## src/rtl/arb_pkg.sv

```systemverilog
// Shared types and sizing for the aging burst arbiter and its pick logic.
package arb_pkg;

  typedef enum logic [1:0] {IDLE, GRANT, GAP} state_t;

  localparam int unsigned N_REQ_DEF  = 3;
  localparam int unsigned PRIO_W_DEF = 3;
  localparam int unsigned AGE_W_DEF  = 4;
  localparam int unsigned IDX_W      = 2;

  function automatic int unsigned eff_width(input int unsigned prio_w, input int unsigned age_w);
    return ((prio_w > age_w) ? prio_w : age_w) + 1;
  endfunction

  localparam int unsigned EFF_W = eff_width(PRIO_W_DEF, AGE_W_DEF);

  // Round-robin successor over the three requester slots.
  function automatic logic [IDX_W-1:0] next_idx(input logic [IDX_W-1:0] i);
    return (i == 2'd2) ? 2'd0 : i + 2'd1;
  endfunction

endpackage

```

## src/rtl/arb_pick.sv

```systemverilog
// Combinational winner select: highest effective priority among requesters,
// ties resolved by scan order starting just after rr_ptr.
module arb_pick
  import arb_pkg::*;
#(
  parameter int unsigned N_REQ = N_REQ_DEF,
  parameter int unsigned EW    = EFF_W
) (
  input  logic [N_REQ-1:0]         req,
  input  logic [N_REQ-1:0][EW-1:0] eff,
  input  logic [IDX_W-1:0]         rr_ptr,
  output logic [IDX_W-1:0]         winner,
  output logic                     any_valid
);

  logic [IDX_W-1:0] idx;
  logic [EW-1:0]    best;

  // Strict '>' keeps the earliest tied source in scan order.
  always_comb begin
    winner    = '0;
    any_valid = 1'b0;
    best      = '0;
    idx       = next_idx(rr_ptr);
    for (int unsigned k = 0; k < N_REQ; k++) begin
      if (req[idx] && (!any_valid || eff[idx] > best)) begin
        winner    = idx;
        best      = eff[idx];
        any_valid = 1'b1;
      end
      idx = next_idx(idx);
    end
  end

endmodule

```

## src/rtl/aging_burst_arbiter.sv

```systemverilog
// Three-way burst arbiter: programmed priority plus aging bonus, round-robin
// tie break, burst hold with early release and a one-cycle turnaround gap.
module aging_burst_arbiter
  import arb_pkg::*;
#(
  parameter int unsigned N_REQ     = N_REQ_DEF,
  parameter int unsigned PRIO_W    = PRIO_W_DEF,
  parameter int unsigned AGE_W     = AGE_W_DEF,
  parameter int unsigned MAX_BURST = 8
) (
  input  logic                     clk,
  input  logic                     rst,
  input  logic [N_REQ-1:0]         req,
  input  logic [N_REQ*PRIO_W-1:0]  prios,
  input  logic                     beat,
  // 'release' is a reserved word, so the early-end input carries this name.
  input  logic                     release_burst,
  output logic [N_REQ-1:0]         gnt,
  output logic                     valid,
  output logic [IDX_W-1:0]         owner,
  output logic                     busy
);

  localparam int unsigned EW   = eff_width(PRIO_W, AGE_W);
  localparam int unsigned BC_W = (MAX_BURST > 1) ? $clog2(MAX_BURST) : 1;

  state_t                       state, state_n;
  logic [IDX_W-1:0]             rr_ptr;
  logic [BC_W-1:0]              beat_cnt;
  logic [N_REQ-1:0][AGE_W-1:0]  age;
  logic [N_REQ-1:0][EW-1:0]     eff;
  logic [IDX_W-1:0]             win;
  logic                         any;
  logic                         do_grant, do_exit, last_beat;

  always_comb begin
    for (int unsigned i = 0; i < N_REQ; i++)
      eff[i] = EW'(prios[i*PRIO_W +: PRIO_W]) + EW'(age[i]);
  end

  arb_pick #(.N_REQ(N_REQ), .EW(EW)) u_pick (
    .req       (req),
    .eff       (eff),
    .rr_ptr    (rr_ptr),
    .winner    (win),
    .any_valid (any)
  );

  assign last_beat = (beat_cnt == BC_W'(MAX_BURST - 1));

  always_ff @(posedge clk or posedge rst) begin
    if (rst) state <= IDLE;
    else     state <= state_n;
  end

  always_comb begin
    state_n  = state;
    do_grant = 1'b0;
    do_exit  = 1'b0;
    unique case (state)
      IDLE: if (any) begin
        state_n  = GRANT;
        do_grant = 1'b1;
      end
      GRANT: if (release_burst || !req[owner] || (beat && last_beat)) begin
        state_n = GAP;
        do_exit = 1'b1;
      end
      GAP:     state_n = IDLE;
      default: state_n = IDLE;
    endcase
  end

  always_ff @(posedge clk or posedge rst) begin
    if (rst) begin
      gnt      <= '0;
      owner    <= '0;
      rr_ptr   <= 2'd2;
      beat_cnt <= '0;
      age      <= '0;
    end else begin
      if (do_grant) begin
        gnt      <= N_REQ'(1) << win;
        owner    <= win;
        rr_ptr   <= win;
        beat_cnt <= '0;
      end else if (do_exit) begin
        gnt   <= '0;
        owner <= '0;
      end else if (state == GRANT && beat) begin
        beat_cnt <= beat_cnt + BC_W'(1);
      end
      // Ages freeze across the turnaround gap; the current owner never ages.
      if (state != GAP) begin
        for (int unsigned i = 0; i < N_REQ; i++) begin
          if (!req[i] || (do_grant && win == IDX_W'(i)))
            age[i] <= '0;
          else if (!gnt[i] && age[i] != '1)
            age[i] <= age[i] + AGE_W'(1);
        end
      end
    end
  end

  assign valid = |gnt;
  assign busy  = (state != IDLE);

endmodule

```

## config.mk

```make
export PLATFORM = ihp-sg13g2
export DESIGN_NAME = aging_burst_arbiter
export DESIGN_NICKNAME = d
export VERILOG_FILES = /design/src/rtl/arb_pkg.sv /design/src/rtl/arb_pick.sv /design/src/rtl/aging_burst_arbiter.sv
export SDC_FILE = /design/constraint.sdc
export NUM_CORES = 1
export LEC_CHECK = 0
export BUFFER_PORTS_ARGS = -buffer_cell sg13g2_buf_2
export CORE_AREA = 18 18 107 110
export CTS_CLUSTER_DIAMETER = 200
export CTS_CLUSTER_SIZE = 8
export DETAILED_ROUTE_END_ITERATION = 10
export DIE_AREA = 0 0 125 128
export GPL_ROUTABILITY_DRIVEN = 0
export GPL_TIMING_DRIVEN = 0
export PLACE_DENSITY = 0.9
export SYNTH_ARGS = -nofsm -noshare
export SYNTH_HDL_FRONTEND = slang
export SYNTH_HIERARCHICAL = 1
export SYNTH_SLANG_ARGS = --single-unit
```

## constraint.sdc

```tcl
create_clock -name clk -period 3.7 [get_ports clk]
set_clock_uncertainty 0.1 [all_clocks]
set_input_delay 0.185 -clock clk [delete_from_list [all_inputs] [get_ports clk]]
set_output_delay 0.185 -clock clk [all_outputs]
set_load 0.02 [all_outputs]
```

==> flow_summary.json <==
{
  "root_buffer": "buf_4",
  "clock_tree.buffer_depth": 2,
  "grt_usage": 0.0846,
  "netlist_instances": 369,
  "clock_latency_ns": 0.20,
  "hp-start": "beat",
  "die_h_microns": 128,
  "worstRegToRegCells": 20,
  "peakVddDrop_v": 0.00373,
  "cts-htree-levels": 2,
  "grt_start_max_net_pins": 9,
  "maxCapViolCount": 0,
  "final_util": 0.618,
  "crit_type": "reg -> reg",
  "power.density_nw_per_um2": 330,
  "worst_hold_path.endpoint": "beat_cnt[0]",
  "fin_crit_ns": 3.25,
  "ys_types": 33,
  "synth.cell_area_sq_um": 4570,
  "synth_top_area_frac": 0.257,
  "cts_tree": "built",
  "drt-pass1-iter-count": 4,
  "numClockSinks": 24,
  "worst_pin_slew_ns": 0.373,
  "post_drt_wl_per_cell_microns": 23.3,
  "die_w_microns": 125,
  "overflow": 0,
  "rsz0062_at_grt": "false",
  "post_cts_resized": 0,
  "yosysSeqAreaShare": 0.257,
  "core_area_sq_um": 8010,
  "crit_family": "compound AO/OA/AOI/OAI gates",
  "initial_core_util": 0.571,
  "area_growth_pct": 8.33,
  "grt_pass1_wl_microns": 15600,
  "max_slew_margin": 0.851,
  "r2r-start": "age[4]",
  "num_vias": 2759,
  "postCtsSetupRepairBufs": 0,
  "grt_pass1_vias": 2642,
  "drv_fanout": 0,
  "port_buffers": 22,
  "crit_path_max_fanout": 7,
  "syn_nets": 385,
  "required_ns": 3.68,
  "antenna_cells": 0,
  "crit_chain": "nand2_1, a21oi_1, a21o_1, o21ai_1, xnor2_1, nor2b_1, nor4_1, a21oi_1, a221oi_1, o21ai_1, buf_4, a221oi_1, a21oi_1, o21ai_1, mux2_1, nand2b_1, or3_1, nand2_1, o21ai_1, mux2_1",
  "ys_ff_latch": 24,
  "yosysWarnings": 4,
  "setup_viol": 0,
  "pin_count": 23,
  "cp.arrival_ns": 3.23,
  "drv_slew": 0,
  "vias_per_cell": 6.71,
  "detail-route-antenna-nets": 0,
  "final_nets": 429,
  "r2r-end": "age[2]",
  "setup_ws_ns": 0.449,
  "status": "completed",
  "cp_slowest_cell": "dfrbpq_1",
  "clk_pin_slew_worst_paths_ns": 0.05,
  "hold_depth": 3,
  "cts_hold_buf": 0,
  "grt_antenna_before_repair": 0,
  "hold_path.class": "in -> reg",
  "dp_slack_ns": 0.523,
  "taps": 0,
  "total_leakage_power_nw": 212,
  "netlist.top_cell.by_area": "dfrbpq_1",
  "cts_made_buffers": 5,
  "drive_gt1_frac": 0.0973,
  "drc": 0,
  "dieArea_sq_um": 16000,
  "cp-end-kind": "register",
  "layout_common_cells": "o21ai_1 (46), nand2_1 (41), a21oi_1 (29)",
  "setup-tns-final_ns": 0,
  "start_kind": "register",
  "synth_top_cells_by_area": "dfrbpq_1 (26%), o21ai_1 (9.1%), nand2_1 (6.5%), mux2_1 (6.3%), a21oi_1 (5.8%)",
  "rows": 24,
  "cp_common_cell": "o21ai_1",
  "drt-total-wl_microns": 9590,
  "synth.avg_cell_area_sq_um": 12.4,
  "fin_crit_sh": 0.879,
  "critPathBufInv": 1,
  "max_clock_freq_mhz": 308,
  "finalHoldViolCount": 0,
  "dp_hpwl_microns": 7810,
  "cpPeakStageDelay_ns": 0.27,
  "drt_iter0_drc": 242,
  "r2r_slack_ns": 0.45,
  "mostFrequentLayoutCell": "o21ai_1"
}
-- flip-flops by register name (all words and copies together), names as in the netlist --
signal and count:
gnt 3, state 2, owner 2, beat_cnt 3, age 12, rr_ptr 2
-- area by class of cell --
cell class / count / area, sq um
Sequential cell: 24 / 1180
Inverter: 28 / 152
Timing Repair Buffer: 37 / 308
Clock buffer: 5 / 72.6
Buffer: 12 / 172
Multi-Input combinational cell: 305 / 3070
Fill cell: 448 / 3060
-- metrics by stage --
step	instance area [sq um]	hold WS, ns	total power [mW]	instances
floorplan	4570	0.173	1.28	369
global placement	4770	0.191	1.46	391
detailed placement	4880	0.199	1.52	406
CTS	4960	0.131	1.63	411
global route	4960	0.157	1.75	411
finish	4960	0.129	1.63	411
-- cells in the mapped netlist --
cell type	count
or2_1	3
a221oi_1	9
nor2b_1	24
buf_8	1
xnor2_1	12
nand2b_1	17
and4_1	1
buf_16	1
nand4_1	4
buf_4	4
o21ai_1	46
nor2b_2	1
nor2_2	3
inv_1	28
and2_1	12
a21o_1	11
mux2_1	16
dfrbpq_1	24
a22oi_1	8
a21oi_1	29
nand2_1	41
or2_2	1
nor4_2	1
nor2_1	22
nand3b_1	2
buf_2	1
nor3_1	12
or3_1	4
and3_1	3
buf_1	5
xor2_1	6
nand3_1	14
nor4_1	3
-- tightest hold or removal path, stage by stage --
cell and delay (ns):
buf_2 0.07, a21oi_1 0.06, nand2b_1 0.08
-- where the power goes --
group / switching [mW] / internal (mW)
logic: 0.556 / 0.449
clock network: 0.0545 / 0.0498
registers: 0.0640 / 0.459
-- layer usage --
layer   share of wire  up-vias  wire [microns]  global-route usage
Metal2           0.51     1224            4870               0.227
Metal3           0.39      146            3760               0.118
Metal1              -     1389               -                   -
Metal5              0        -               0                   0
Metal4           0.10        0             964              0.0110
-- how the worst max path moves through the flow --
stage / endpoint / from / depth (start not counted)
floorplan: age[1] / age[8] / 21
global placement: age[2] / prios[0] / 21
detailed placement: age[2] / age[4] / 20
CTS: age[2] / age[4] / 20
global route: age[2] / age[8] / 21
finish: age[2] / age[4] / 20
-- cells by family (layout without fill, tap and decap cells) --
| group | Yosys count | in the layout | synth area share |
|---|---|---|---|
| muxes | 16 | 16 | 0.0635 |
| AOI/OAI and AO/OA | 103 | 103 | 0.227 |
| DFF | 24 | 24 | 0.257 |
| and+or+nand+nor | 168 | 168 | 0.324 |
| xor gates and xnor gates | 18 | 18 | 0.0571 |
| buffers and inverters | 40 | 82 | 0.0710 |
Note: power is estimated with default switching activity, not from simulation.
